--- src/rtl/fetch_stage.sv ---
// RV32 instruction fetch stage: fetch PC, in-order imem requests, response queue to decode.
// Optional FETCH_MISALIGN_TRAP_EN turns misaligned redirect targets into a marker entry.
module fetch_stage #(
    parameter logic [31:0] RESET_PC = 32'h0000_0000,
    parameter int unsigned DEPTH    = 2
) (
    input  logic        clk,
    input  logic        rst_n,
    output logic        imem_req_valid,
    input  logic        imem_req_ready,
    output logic [31:0] imem_req_addr,
    input  logic        imem_rsp_valid,
    input  logic [31:0] imem_rsp_data,
    input  logic        redirect,
    input  logic [31:0] redirect_pc,
    output logic        dec_valid,
    input  logic        dec_ready,
    output logic [31:0] dec_instr,
    output logic [31:0] dec_pc,
    output logic        dec_misalign
);

    localparam int unsigned AW = (DEPTH > 1) ? $clog2(DEPTH) : 1;
    localparam int unsigned CW = $clog2(DEPTH + 1);
    localparam logic [31:0] NOP = 32'h0000_0013;

    logic [31:0]      fpc;
    logic [31:0]      slot_pc    [DEPTH];
    logic [31:0]      slot_instr [DEPTH];
    logic [DEPTH-1:0] slot_filled;
    logic [AW-1:0]    wr_ptr;
    logic [AW-1:0]    rd_ptr;
    logic [AW-1:0]    fill_ptr;
    logic [CW-1:0]    used;
    logic [CW-1:0]    pending;
    logic [CW-1:0]    drop;
    logic             halt;

    logic             pop;
    logic             req_fire;
    logic             rsp_any;
    logic             rsp_drop;
    logic             rsp_take;
    logic             misalign;
    logic [CW:0]      credit;
    logic [CW:0]      drop_sum;

`ifdef FETCH_MISALIGN_TRAP_EN
    assign misalign     = |redirect_pc[1:0];
    assign dec_misalign = dec_valid && halt;
`else
    assign misalign     = 1'b0;
    assign dec_misalign = 1'b0;
`endif

    assign dec_valid = (used != '0) && slot_filled[rd_ptr];
    assign dec_instr = slot_instr[rd_ptr];
    assign dec_pc    = slot_pc[rd_ptr];

    assign pop = dec_valid && dec_ready && !redirect;

    // Credits cover live slots plus responses still owed to a flushed stream.
    assign credit = {1'b0, used} + {1'b0, drop} - (CW+1)'(pop);

    assign imem_req_valid = !redirect && !halt
                         && (credit < (CW+1)'(DEPTH));
    assign imem_req_addr  = fpc;
    assign req_fire       = imem_req_valid && imem_req_ready;

    assign rsp_any  = imem_rsp_valid && ((drop != '0) || (pending != '0));
    assign rsp_drop = imem_rsp_valid && (drop != '0);
    assign rsp_take = imem_rsp_valid && (drop == '0) && (pending != '0);

    // Everything still owed by memory after a flush must be discarded.
    assign drop_sum = {1'b0, drop} + {1'b0, pending} - (CW+1)'(rsp_any);

    always_ff @(posedge clk or negedge rst_n) begin
        if (!rst_n) begin
            fpc         <= RESET_PC;
            slot_filled <= '0;
            wr_ptr      <= '0;
            rd_ptr      <= '0;
            fill_ptr    <= '0;
            used        <= '0;
            pending     <= '0;
            drop        <= '0;
            halt        <= 1'b0;
            for (int i = 0; i < DEPTH; i++) begin
                slot_pc[i]    <= '0;
                slot_instr[i] <= '0;
            end
        end else if (redirect) begin
            fpc         <= redirect_pc & ~32'h0000_0003;
            slot_filled <= '0;
            wr_ptr      <= '0;
            rd_ptr      <= '0;
            fill_ptr    <= '0;
            used        <= '0;
            pending     <= '0;
            drop        <= drop_sum[CW-1:0];
            halt        <= misalign;
            if (misalign) begin
                slot_pc[0]     <= redirect_pc;
                slot_instr[0]  <= NOP;
                slot_filled[0] <= 1'b1;
                wr_ptr         <= AW'(1);
                fill_ptr       <= AW'(1);
                used           <= CW'(1);
            end
        end else begin
            if (req_fire) begin
                slot_pc[wr_ptr] <= fpc;
                wr_ptr          <= wr_ptr + AW'(1);
                fpc             <= fpc + 32'd4;
            end
            if (rsp_drop) begin
                drop <= drop - CW'(1);
            end
            if (rsp_take) begin
                slot_instr[fill_ptr]  <= imem_rsp_data;
                slot_filled[fill_ptr] <= 1'b1;
                fill_ptr              <= fill_ptr + AW'(1);
            end
            if (pop) begin
                slot_filled[rd_ptr] <= 1'b0;
                rd_ptr              <= rd_ptr + AW'(1);
            end
            used    <= used + CW'(req_fire) - CW'(pop);
            pending <= pending + CW'(req_fire) - CW'(rsp_take);
        end
    end

endmodule
--- config.mk ---
export PLATFORM = ihp-sg13g2
export DESIGN_NAME = fetch_stage
export DESIGN_NICKNAME = d
export VERILOG_FILES = /design/src/rtl/fetch_stage.sv
export SDC_FILE = /design/constraint.sdc
export NUM_CORES = 1
export LEC_CHECK = 0
export BUFFER_PORTS_ARGS = -buffer_cell sg13g2_buf_2
export CAP_MARGIN = 5
export CORE_MARGIN = 35
export CORE_UTILIZATION = 41
export CTS_CLUSTER_SIZE = 8
export DETAILED_ROUTE_END_ITERATION = 8
export HOLD_SLACK_MARGIN = 0.03
export PLACE_DENSITY = 0.68
export REMOVE_ABC_BUFFERS = 1
export SKIP_LAST_GASP = 1
export SLEW_MARGIN = 0
export SYNTH_ARGS = -nofsm -noshare
export SYNTH_HDL_FRONTEND = slang
export SYNTH_SLANG_ARGS = --single-unit
--- constraint.sdc ---
create_clock -name clk -period 1.65 [get_ports clk]
set_input_delay 0.0825 -clock clk [delete_from_list [all_inputs] [get_ports clk]]
set_output_delay 0.0825 -clock clk [all_outputs]
set_load 0.005 [all_outputs]
### Word-level counts from Yosys, hierarchy flattened

Cells that the tools add are included.

* shift-type cells: 0
* reductions and logical operators: 25
* bitwise logic cells: 7
* add/subtract/negate cells: 13
* eq/ne operators: 0
* div/mod/pow operators: 0
* magnitude comparators: 10
* multiplexer cells: 38
* $mul: 0

Operator list (count)
* 2-to-1 mux 32 bit: 12
* bitwise mux 64 bit: 2
* 2-to-1 mux 64 bit: 2
* demux 32 bit (select 1 bit): 2
* adder 32 x 3 -> 32 bit, second input constant: 1
* 2-to-1 mux 2 bit: 8
* nonzero test 2 bit: 7
* logical AND 1 bit: 13
* 2-to-1 mux 1 bit: 10
* >= comparator 2 bit, second input constant: 3
* NOT 1 -> 2 bit: 3
* subtractor 2 x 1 -> 2 bit: 3
* adder 2 x 1 -> 2 bit: 2
* < comparator 1 x 2 -> 1 bit, second input constant: 2
* < comparator 2 x 1 -> 1 bit, second input constant: 2
* AND reduction 2 bit: 2
* adder 1 bit, second input constant: 3
* adder 2 x 2 -> 3 bit: 1
* < comparator 3 x 2 -> 1 bit, second input constant: 1
* subtractor 3 x 1 -> 3 bit: 1
* adder 2 bit: 1
* bitwise AND 2 bit: 1
* demux 1 bit (select 1 bit): 2
* >= comparator 1 bit, second input constant: 2
* 7 further kinds: 7

* output and inout bits: 99
* bits in registers: 171
* bits in latches: 0
* ROM bits: 0
* input port bits: 70
* logic and storage cells: 105
* memories kept: 0
* memory bits (writable): 0

### Longest topological paths before layout

Gate-level depths: netlist of run 1.

* depth after elaboration: 12
* mapped depth: 9
* depth with buffers taken out: 5

### Least setup slack after synthesis of run 1

No wires, ideal clock.

* path kind: reg-to-reg
* start point: register fpc[2], in the netlist imem_req_addr[2]
* end point: register fpc[24], in the netlist imem_req_addr[24]
* arrival time: 1.209 ns
* setup time: 0.127 ns
* data required time: 1.523 ns
* path buffers: 3
* cell stages (with the launch flop): 9
* period minus slack after synthesis: 1.336 ns
* slack: 0.314 ns
* path through: dfrbpq_1 -> buf_16 -> nand4_1 -> buf_4 -> nor3_2 -> buf_8 -> nand4_1 -> o21ai_1 -> nand3_1

* longest elaborated chain between the ends: 3

RTL lines
* from (decl): line 27 `logic [31:0] fpc;`
* from (signal assigned): line 93 `fpc <= redirect_pc & ~32'h0000_0003;`
* from (signal assigned): line 114 `fpc <= fpc + 32'd4;`
* adder 32 x 3 -> 32 bit: line 114
* 2-to-1 mux 32 bit: line 111 `if (req_fire) begin`
* 2-to-1 mux 32 bit: line 92 `end else if (redirect) begin`

No other way between the ends. The select of a mux whose other input is x is not followed.
A chain may end at the register's enable or synchronous reset.

### Final worst setup path of run 1

* start point: register rd_ptr
* end point: register slot_pc[26] (netlist bit)

* longest elaborated chain between the ends: 10

RTL lines
* from (decl): line 32 `logic [AW-1:0] rd_ptr;`
* from (signal assigned): line 126 `rd_ptr <= rd_ptr + AW'(1);`
* 2-to-1 mux 1 bit (not written as such) (2 in series): line 56 `assign dec_valid = (used != '0) && slot_filled[rd_ptr];`
* logical AND 1 bit: line 56
* logical AND 1 bit (2 in series): line 60 `assign pop = dec_valid && dec_ready && !redirect;`
* subtractor 3 x 1 -> 3 bit: line 63 `assign credit = {1'b0, used} + {1'b0, drop} - (CW+1)'(pop);`
* < comparator 3 x 2 -> 1 bit: line 66 `&& (credit < (CW+1)'(DEPTH));`
* logical AND 1 bit: line 66
* logical AND 1 bit: line 68 `assign req_fire = imem_req_valid && imem_req_ready;`
* AND reduction 2 bit (no line)
* to (signal, indexed assignment): line 112 `slot_pc[wr_ptr] <= fpc;`
* to (decl): line 28 `logic [31:0] slot_pc [DEPTH];`

No other way between the ends. The select of a mux whose other input is x is not followed.

==> metrics.yaml, run 1 <==
floorplan:
  initial_core_util: 0.425
  row_count: 49
  coreArea_um2: 35400
  fp.dieH_um: 261
  fp.dieW_um: 261
  tap_cells: 0
  ios: 169
  die_area_um2: 68400
logic_synthesis:
  synth_compound_area_frac: 0.0358
  synth_top_cell_by_area: "dfrbpq_1"
  yosys.area_share.simple: 0.134
  synth_comb_area_leader: "multiplexers"
  synthMuxAreaShare: 0.227
  synth-seq-area-share: 0.538
  synth.most_common_cell: "mux2_1"
  synth_cell_types: 35
  synth.avg_cell_area_um2: 21.4
  synth-main-ff-cell: "dfrbpq_1"
  yosysWarnings: 1
  synth_common_cells: "mux2_1 (185), dfrbpq_1 (165), nand3_1 (48)"
  syn_area_um2: 15000
  synth.area.top_cells: "dfrbpq_1 (54%), mux2_1 (22%), nand3_1 (2.9%), o21ai_1 (2.0%), nand2_1 (2.0%)"
  synthCells: 702
  synth_xor_area_frac: 0.00676
  synth_seq_cells: 165
  synth_top_area_frac: 0.538
global_route:
  grt_max_degree: 17
  antenna_found_initial: 0
  globalRouteOverflowTotal: 0
  grt_pass1_vias: 6849
  grtUsageTotal: 0.0646
  grt_pass1_wl_um: 50500
drt:
  wl_um: 33900
  via_per_inst: 6.05
  drtIter0Drc: 284
  avgRoutedWirePerCell_um: 32.8
  first_pass_iters: 4
  drc_errors: 0
  postRouteAntennaNets: 0
  vias: 6248
cells_and_area:
  layout-area-overhead-vs-synth_pct: 27.9
  num_antenna_cells: 0
  drive_gt1_frac: 0.241
  nets: 1100
clock_tree:
  clk_pin_slew_ps: 30
  clock_sinks: 165
  numCtsBuffers: 49
  cts_tree: "done"
  cts-root-buf: "buf_8"
  htreeDepth: 5
  clock_latency_ps: 380
  clockBufferDepth: 3
  post-cts-setup-buffers: 0
power:
  total_power_mw: 15.6
  irDropWorstVdd_v: 0.0161
  clock_power_share: 0.269
  intPower_mw: 12.4
  power-per-cell-area_nw_per_um2: 810
  p_sw_mw: 3.17
  pwr-share-comb: 0.210
  p_leak_nw: 1170
  switching_share: 0.204
  seqPwrFrac: 0.521
sta:
  tightestPinTransition_ps: 261
  finalSetupViolCount: 0
  skew_ps: 11.7
  rsz0062_at_grt: "no"
  timing.final.crit_share: 0.931
  setup_ws_ps: 114
  maxSlewHeadroom: 0.896
  period_needed_ps: 1540
  drv_fanout: 1
  fmax_mhz: 651
  hold_viol: 0
  slew_violations: 0
setup_path:
  cp_max_fo: 8
  cp-start-kind: "flip-flop"
  cp-end-kind: "flip-flop"
  cpPeakStageDelay_ps: 220
  worstPathRequired_ps: 1900
  path_class: "reg -> reg"
  cp.arrival_ps: 1790
  cp_cell_sequence: "mux2_2, and4_1, or3_1, nand3_1, buf_4, buf_1, mux2_1"
  crit_path_top_delay_cell: "or3_1"
placement:
  hpwl_um: 25800
  port_buffers: 161
  place_congestion: 0.570
  dpl_worst_slack_ps: 128
worst_hold_path:
  hold_class: "in -> reg"
job:
  drv_cap: 0
status:
  failed_checks: "max-fanout violations"
  status: "finished, violations left"
power by group through the flow:
stage	clock (mW)	combinational (mW)	sequential, mW
3_5_place_dp	0	3.18	8.15
5_1_grt	4.43	3.60	8.25
4_1_cts	4.24	3.31	8.12
2_1_floorplan	0	1.86	8.01
3_3_place_gp	0	3.13	8.12
6_report	4.19	3.28	8.12
placed cells by master, fill, tap and decap left out, types with 15 or more instances in the layout:
cell type,n
buf_1,82
buf_16,16
buf_2,182
buf_8,34
dfrbpq_1,165
dlygate4sd3_1,67
inv_1,15
mux2_1,185
nand2_1,41
nand3_1,48
nor2_1,23
nor2b_1,24
o21ai_1,33
or4_1,18
sequential cells by signal, indices dropped and copies added (netlist names):
name and cells:
imem_req_addr 30, wr_ptr 1, slot_pc 60, slot_filled 2, slot_instr 64, fill_ptr 1
rd_ptr 1, drop 2, used 2, pending 2
worst max-delay path, delay by kind of cell, from the launching register on:
family / cells / cell delay [ps]
AND/OR/NAND/NOR: 3 / 420
multiplexers: 2 / 420
buffers and inverters: 2 / 380
flip-flops: 1 / 180
final timing paths:
path / from / end / slack [ps] / depth (start not counted)
max: rd_ptr$_DFFE_PN0P_ / slot_pc[26]$_DFFE_PN0P_ / 110 / 7
min: dec_ready / used[0]$_DFF_PN0_ / 70 / 5
max reg2reg: rd_ptr$_DFFE_PN0P_ / slot_pc[26]$_DFFE_PN0P_ / 110 / 7
min reg2reg: slot_filled[1]$_DFF_PN0_ / slot_filled[1]$_DFF_PN0_ / 290 / 2
max in group asynchronous: rst_n / slot_pc[62]$_DFFE_PN0P_ / 710 / 5
min in group asynchronous: rst_n / slot_instr[43]$_DFFE_PN0P_ / 370 / 2
metal layers:
layer	global-route usage	wire (um)	share of wire	up-vias
Metal4	0	285	0.0084	0
Metal2	0.144	16700	0.49	2894
Metal1	-	-	-	3281
Metal5	0	0	0	-
Metal3	0.117	16900	0.50	73
logic make-up after synthesis:
family,Yosys count
compound gates,56
xor+xnor,7
buf+inv,75
flops,165
mux,188
other cells,1
simple gates,210
layout make-up:
| cell class | count | area (um2) |
|---|---|---|
| clock buffers | 49 | 1500 |
| inverters | 10 | 54.4 |
| clock inverters | 5 | 27.2 |
| multi-input cells | 461 | 6070 |
| fillers | 1836 | 16200 |
| tie cells | 5 | 36.3 |
| repair buffers | 338 | 3450 |
| flip-flops and latches | 165 | 8080 |
through the flow:
step	utilization	hold slack, ps	instance area, um2	setup TNS, ps	std cells
global placement	0.469	254	16600	0	912
floorplan	-	138	14200	-142610	641
global route	0.543	50.8	19200	0	1033
detailed placement	0.469	270	16600	0	912
CTS	0.543	65.0	19200	0	1033
finish	0.543	72.3	19200	0	1033
what timing repair did:
action | in CTS | in global routing
hold endpoints to repair | 99 | 0
resized for setup | 4 | 4
hold buffers | 67 | 0
cloned | 0 | 0
endpoints found under the setup margin | 27 | 34
Power figures use the tool's default switching activity.
==> inputs of run 2 (changes only) <==
--- a/config.mk
+++ b/config.mk
@@ -5,14 +5,14 @@
 export SDC_FILE = /design/constraint.sdc
 export NUM_CORES = 1
 export LEC_CHECK = 0
-export BUFFER_PORTS_ARGS = -buffer_cell sg13g2_buf_2
+export BUFFER_PORTS_ARGS = -buffer_cell sg13g2_buf_4
 export CAP_MARGIN = 5
 export CORE_MARGIN = 35
 export CORE_UTILIZATION = 41
 export CTS_CLUSTER_SIZE = 8
 export DETAILED_ROUTE_END_ITERATION = 8
 export HOLD_SLACK_MARGIN = 0.03
-export PLACE_DENSITY = 0.68
+export PLACE_DENSITY_LB_ADDON = 0.1
 export REMOVE_ABC_BUFFERS = 1
 export SKIP_LAST_GASP = 1
 export SLEW_MARGIN = 0
==> metrics.yaml, run 2 (synthesized netlist as in run 1, its figures left out) <==
clock_tree:
  numCtsBuffers: 49  # unchanged
  htreeDepth: 5  # unchanged
  clock_latency_ps: 370  # about the same
  cts-root-buf: "buf_8"
  cts_tree: "done"
  clk_pin_slew_ps: 30  # about the same
  clockBufferDepth: 3  # unchanged
  clock_sinks: 165  # unchanged
floorplan:
  tap_cells: 0  # unchanged
  row_count: 49  # unchanged
  fp.dieW_um: 261  # unchanged
  die_area_um2: 68400  # unchanged
  coreArea_um2: 35400  # unchanged
  fp.dieH_um: 261  # unchanged
  ios: 169  # unchanged
  initial_core_util: 0.425  # unchanged
placement:
  dp_cells: 908  # -0.44%
  hpwl_um: 26700  # +3.6%
  place_congestion: 0.551  # -3.3%
  port_buffers: 161  # unchanged
setup_path:
  cp-start-kind: "flip-flop"
  r2r_cells: 6  # -1
  crit_start: "rd_ptr$_DFFE_PN0P_"
  cp_max_fo: 8  # unchanged
  rrSetupSlack_ps: 130  # +20 ps
  cp.arrival_ps: 1770  # -20 ps
  worstPathRequired_ps: 1900  # about the same
  worstReg2RegStart: "rd_ptr$_DFFE_PN0P_"
  reg2reg_to: "slot_pc[59]$_DFFE_PN0P_"
  path_class: "reg -> reg"
  cp-end-kind: "flip-flop"
  crit_end: "slot_pc[59]$_DFFE_PN0P_"
cells_and_area:
  top_register: "slot_instr"
  num_antenna_cells: 0  # unchanged
  largest_reg_flops: 64  # unchanged
  fillers: 1773  # -3.4%
  layout-area-overhead-vs-synth_pct: 33.8
  post-route-util: 0.569  # +0.0251
  nets: 1100  # unchanged
  multi_input_area_um2: 6070  # about the same
  final_common_cell: "mux2_1"
  regArea_um2: 8080  # unchanged
  final_cell_mix: "mux2_1 (185), buf_4 (166), dfrbpq_1 (165), buf_1 (83), dlygate4sd3_1 (68)"
  drive_gt1_frac: 0.238  # -0.00290
  layout.cells.non_filler: 1033  # unchanged
drt:
  postRouteAntennaNets: 0  # unchanged
  avgRoutedWirePerCell_um: 33.2  # +1.3%
  vias: 6315  # +1.1%
  drc_errors: 0  # unchanged
  drtIter0Drc: 307  # +8.1%
  via_per_inst: 6.11  # +1.1%
  wl_um: 34300  # +1.3%
  first_pass_iters: 4  # unchanged
job:
  drv_cap: 0  # unchanged
sta:
  drv_fanout: 1  # unchanged
  tightestPinTransition_ps: 254  # -6.82 ps
  skew_ps: 6.16  # -5.57 ps
  finalSetupTns_ps: 0  # unchanged
  finalSetupViolCount: 0  # unchanged
  rsz0062_at_grt: "yes"
  maxSlewHeadroom: 0.899  # +0.00272
  hold_viol: 0  # unchanged
  fmax_mhz: 659  # +1.2%
  period_needed_ps: 1520  # -18.2 ps
  timing.final.crit_share: 0.920  # -0.0111
  slew_violations: 0  # unchanged
status:
  failed_checks: "max-fanout violations"
  status: "finished, violations left"
global_route:
  grt_max_degree: 17  # unchanged
  grtUsageTotal: 0.0648  # +0.000206
  grt_pass1_vias: 6838  # -0.16%
  grt_pass1_wl_um: 51100  # +1.2%
  globalRouteOverflowTotal: 0  # unchanged
  antenna_found_initial: 0  # unchanged
power:
  irDropWorstVdd_v: 0.0123  # -24%
  power-per-cell-area_nw_per_um2: 795  # -1.9%
  p_leak_nw: 1150  # -2.4%
worst_hold_path:
  hold_class: "in -> reg"
run 2: cell types whose count changed in the layout (fill, tap and decap cells not counted):
cell	change
or3_1	+1
or3_2	-1
dlygate4sd3_1	+1
buf_8	+1
buf_1	+1
buf_4	+160
buf_2	-163
run 2: where the power goes:
group	internal, mW	switching, mW
Clock	2.88	1.31
Combinational	2.38	1.31
Sequential	7.54	0.567
Total	12.8	3.19
run 2: what timing repair did:
action,4_1_cts,5_1_grt
pin swaps,0,1
hold buffers,68,0
hold endpoints to repair,98,0
setup endpoints to repair,36,49
resized for setup,8,6
setup buffers,0,3
run 2: worst min path at each step:
stage                                         endpoint      startpoint  cells after the start  slack [ps]
final                                used[0]$_DFF_PN0_       dec_ready                      5          70
after global routing                rd_ptr$_DFFE_PN0P_       dec_ready                      5          80
after CTS                           rd_ptr$_DFFE_PN0P_       dec_ready                      5          50
after detailed placement  imem_req_addr[2]$_DFFE_PN0P_  redirect_pc[2]                      3         260
after global placement    imem_req_addr[2]$_DFFE_PN0P_  redirect_pc[2]                      3         250
after floorplan                   fill_ptr$_DFFE_PN0P_        redirect                      1         140
run 2: layout make-up:
type                       count  area share
clock buffer                  49      0.0748
clock inverter                 5     0.00135
inverter                      10     0.00271
multi-input combinational    461       0.302
sequential                   165       0.402
tie                            5     0.00180
timing repair buffer         338       0.216
run 2: stage by stage:
| stage | area [um2] | hold slack (ps) | setup slack (ps) | total power, mW |
|---|---|---|---|---|
| final | 20100 | 70.5 | 133 | 16.0 |
| after global routing | 20100 | 79.6 | -1.04 | 16.7 |
| after detailed placement | 17400 | 259 | 22.0 | 11.8 |
| after floorplan | 14200 | 138 | -1760 | 9.87 |
| after global placement | 17400 | 254 | 70.8 | 11.7 |
| after CTS | 20000 | 51.6 | -20.0 | 16.2 |
run 2: routing by layer:
layer	GRT usage	wire [um]	vias to the layer above
Metal1	-	-	3281
Metal2	0.154	18100	2945
Metal3	0.109	15800	89
Metal4	0.000185	399	0
Metal5	0	0	-
run 2: critical path, cell delays in order (launching register included):
cell and delay, ps:
dfrbpq_1 200, mux2_2 220, and4_1 120, nor3_2 110
or3_1 250, buf_1 280, mux2_1 220
==> inputs of run 3 (changes only) <==
--- a/config.mk
+++ b/config.mk
@@ -7,7 +7,7 @@
 export LEC_CHECK = 0
 export BUFFER_PORTS_ARGS = -buffer_cell sg13g2_buf_4
 export CAP_MARGIN = 5
-export CORE_MARGIN = 35
+export CORE_MARGIN = 20
 export CORE_UTILIZATION = 41
 export CTS_CLUSTER_SIZE = 8
 export DETAILED_ROUTE_END_ITERATION = 8
==> constraint.sdc (replaced) <==
create_clock -name clk -period 1.65 [get_ports clk]
set_input_delay 0.33 -clock clk [delete_from_list [all_inputs] [get_ports clk]]
set_output_delay 0.33 -clock clk [all_outputs]
set_load 0.005 [all_outputs]
==> metrics.yaml, run 3 (synthesized netlist as in run 1, its figures left out) <==
status:
  status: "finished, violations left"
  failed_checks: "max-fanout violations"
floorplan:
  coreArea_um2: 35400  # unchanged
  ios: 169  # unchanged
  fp.dieW_um: 231  # -11%
  initial_core_util: 0.425  # unchanged
  fp.dieH_um: 231  # -11%
  row_count: 49  # unchanged
  die_area_um2: 53600  # -22%
  tap_cells: 0  # unchanged
placement:
  dpl_worst_slack_ps: 35.2  # +13.2 ps
  hpwl_um: 24300  # -9.0%
  place_congestion: 0.579  # +5.0%
  place_area_um2: 17500  # +0.43%
  port_buffers: 161  # unchanged
  dp_cells: 912  # +0.44%
drt:
  wl_um: 31000  # -9.6%
  first_pass_iters: 4  # unchanged
  avgRoutedWirePerCell_um: 31.9  # -3.9%
  vias: 6077  # -3.8%
  drtIter0Drc: 283  # -7.8%
  drc_errors: 0  # unchanged
  dr_wl_metal4_um: 551  # +38%
  wl_metal3_um: 14300  # -10%
  via_per_inst: 6.25  # +2.3%
  wl_metal2_um: 16200  # -10%
  postRouteAntennaNets: 0  # unchanged
worst_hold_path:
  holdCritStartpoint: "redirect_pc[2]"
  hold_class: "in -> reg"
  whs_endpoint: "imem_req_addr[2]$_DFFE_PN0P_"
  hold_depth: 3  # -2
cells_and_area:
  largest_reg_flops: 64  # unchanged
  top_register: "slot_instr"
  final_cell_mix: "mux2_1 (185), buf_4 (168), dfrbpq_1 (164), buf_1 (84), nand3_1 (48)"
  finalInstanceArea_um2: 19100  # -4.9%
  layout.cells.non_filler: 972  # -5.9%
  post-route-util: 0.541  # -0.0279
  num_antenna_cells: 0  # unchanged
  fillers: 1831  # +3.3%
  nets: 1039  # -5.5%
  final_common_cell: "mux2_1"
  layout-area-overhead-vs-synth_pct: 27.3
  drive_gt1_frac: 0.264  # +0.0263
clock_tree:
  clk_pin_slew_ps: 30  # about the same
  clock_sinks: 165  # unchanged
  clockBufferDepth: 3  # unchanged
  cts_tree: "done"
  htreeDepth: 5  # unchanged
  clock_latency_ps: 370  # about the same
  numCtsBuffers: 49  # unchanged
  cts-root-buf: "buf_8"
sta:
  finalSetupViolCount: 0  # unchanged
  rsz0062_at_grt: "yes"
  skew_ps: 10.1  # +3.91 ps
  maxSlewHeadroom: 0.889  # -0.00970
  timing.final.crit_share: 0.959  # +0.0394
  slew_violations: 0  # unchanged
  tightestPinTransition_ps: 278  # +24.3 ps
  period_needed_ps: 1580  # +64.9 ps
  fmax_mhz: 632  # -4.1%
  setup_ws_ps: 67.6  # -64.9 ps
  drv_fanout: 1  # unchanged
  hold_viol: 0  # unchanged
setup_path:
  cp_cell_sequence: "mux2_2, nand2_2, o21ai_1, o21ai_1, nor3_2, buf_4"
  worstPathRequired_ps: 1320  # -580 ps
  cp_max_fo: 5  # -3
  r2r_cells: 8  # +2
  cpPeakStageDelay_ps: 220  # -60 ps
  cp-end-kind: "output pin"
  rrSetupSlack_ps: 120  # about the same
  reg2reg_to: "slot_pc[25]$_DFFE_PN0P_"
  cp.arrival_ps: 1250  # -520 ps
  path_class: "reg -> out"
  cp-start-kind: "flip-flop"
  crit_top_cell: "o21ai_1"
  crit_path_top_delay_cell: "dfrbpq_2"
  worstReg2RegStart: "rd_ptr$_DFFE_PN0P_"
global_route:
  grt_pass1_vias: 6584  # -3.7%
  grt_max_degree: 17  # unchanged
  antenna_found_initial: 0  # unchanged
  globalRouteOverflowTotal: 0  # unchanged
  grt_pass1_wl_um: 47000  # -7.9%
  grtUsageTotal: 0.0756  # +0.0108
power:
  p_leak_nw: 1190  # +3.5%
  total_power_mw: 15.9  # -0.85%
  irDropWorstVdd_v: 0.0120  # -2.1%
  power-per-cell-area_nw_per_um2: 829  # +4.3%
job:
  drv_cap: 0  # unchanged
==> run 3: cell count changes in the layout (fill, tap and decap cells not counted), sizes merged <==
cell / change
dlygate4sd3: -68
buf: +7
==> run 3: how the worst max path moves through the flow <==
stage / start / endpoint / slack [ps] / cells past startpoint
floorplan: rd_ptr$_DFFE_PN0P_ / slot_pc[35]$_DFFE_PN0P_ / -1760 / 5
global placement: imem_req_ready / slot_pc[18]$_DFFE_PN0P_ / 60 / 8
detailed placement: imem_req_ready / slot_pc[14]$_DFFE_PN0P_ / 40 / 8
CTS: rd_ptr$_DFFE_PN0P_ / dec_instr[10] / 4 / 4
global route: rd_ptr$_DFFE_PN0P_ / imem_req_valid / -50 / 6
finish: rd_ptr$_DFFE_PN0P_ / imem_req_valid / 70 / 6
==> run 3: per-layer routing <==
| metal | track usage | part of all wire | vias up |
|---|---|---|---|
| Metal5 | 0 | 0 | - |
| Metal4 | 0 | 0.018 | 0 |
| Metal3 | 0.124 | 0.46 | 98 |
| Metal2 | 0.185 | 0.52 | 2821 |
| Metal1 | - | - | 3158 |
==> run 3: metrics by stage <==
stage,TNS [ps],hold WS [ps]
2_1_floorplan,-150640,264
4_1_cts,0,111
5_1_grt,-46.1,120
3_5_place_dp,0,291
3_3_place_gp,0,277
6_report,0,140
==> run 3: power breakdown <==
group          switching (mW)  internal (mW)  total (mW)
Combinational            1.25           2.32        3.56
Sequential              0.569           7.54        8.11
Clock                    1.31           2.88        4.19
==> run 3: critical path, delay by kind of cell, from the launching register on <==
family                 cells  cell delay (ps)
AOI/OAI and AO/OA          2              230
DFF                        1              220
muxes                      1              170
and+or+nand+nor            2              160
buffers and inverters      1              110
==> run 3: final cells by class <==
| cell class | count | area [um2] | area share |
|---|---|---|---|
| sequential | 165 | 8080 | 0.423 |
| multi-input combinational | 461 | 6090 | 0.318 |
| inverter | 10 | 54.4 | 0.00285 |
| clock inverter | 5 | 27.2 | 0.00142 |
| clock buffer | 49 | 1500 | 0.0786 |
| tie | 5 | 36.3 | 0.00190 |
| timing repair buffer | 277 | 3330 | 0.174 |
==> run 3: what timing repair did <==
| action | in CTS | in global routing |
|---|---|---|
| resized for setup | 14 | 7 |
| endpoints found under the setup margin | 41 | 47 |
| setup buffers | 2 | 4 |
| pin swaps | 2 | 2 |
| hold buffers | 0 | 0 |
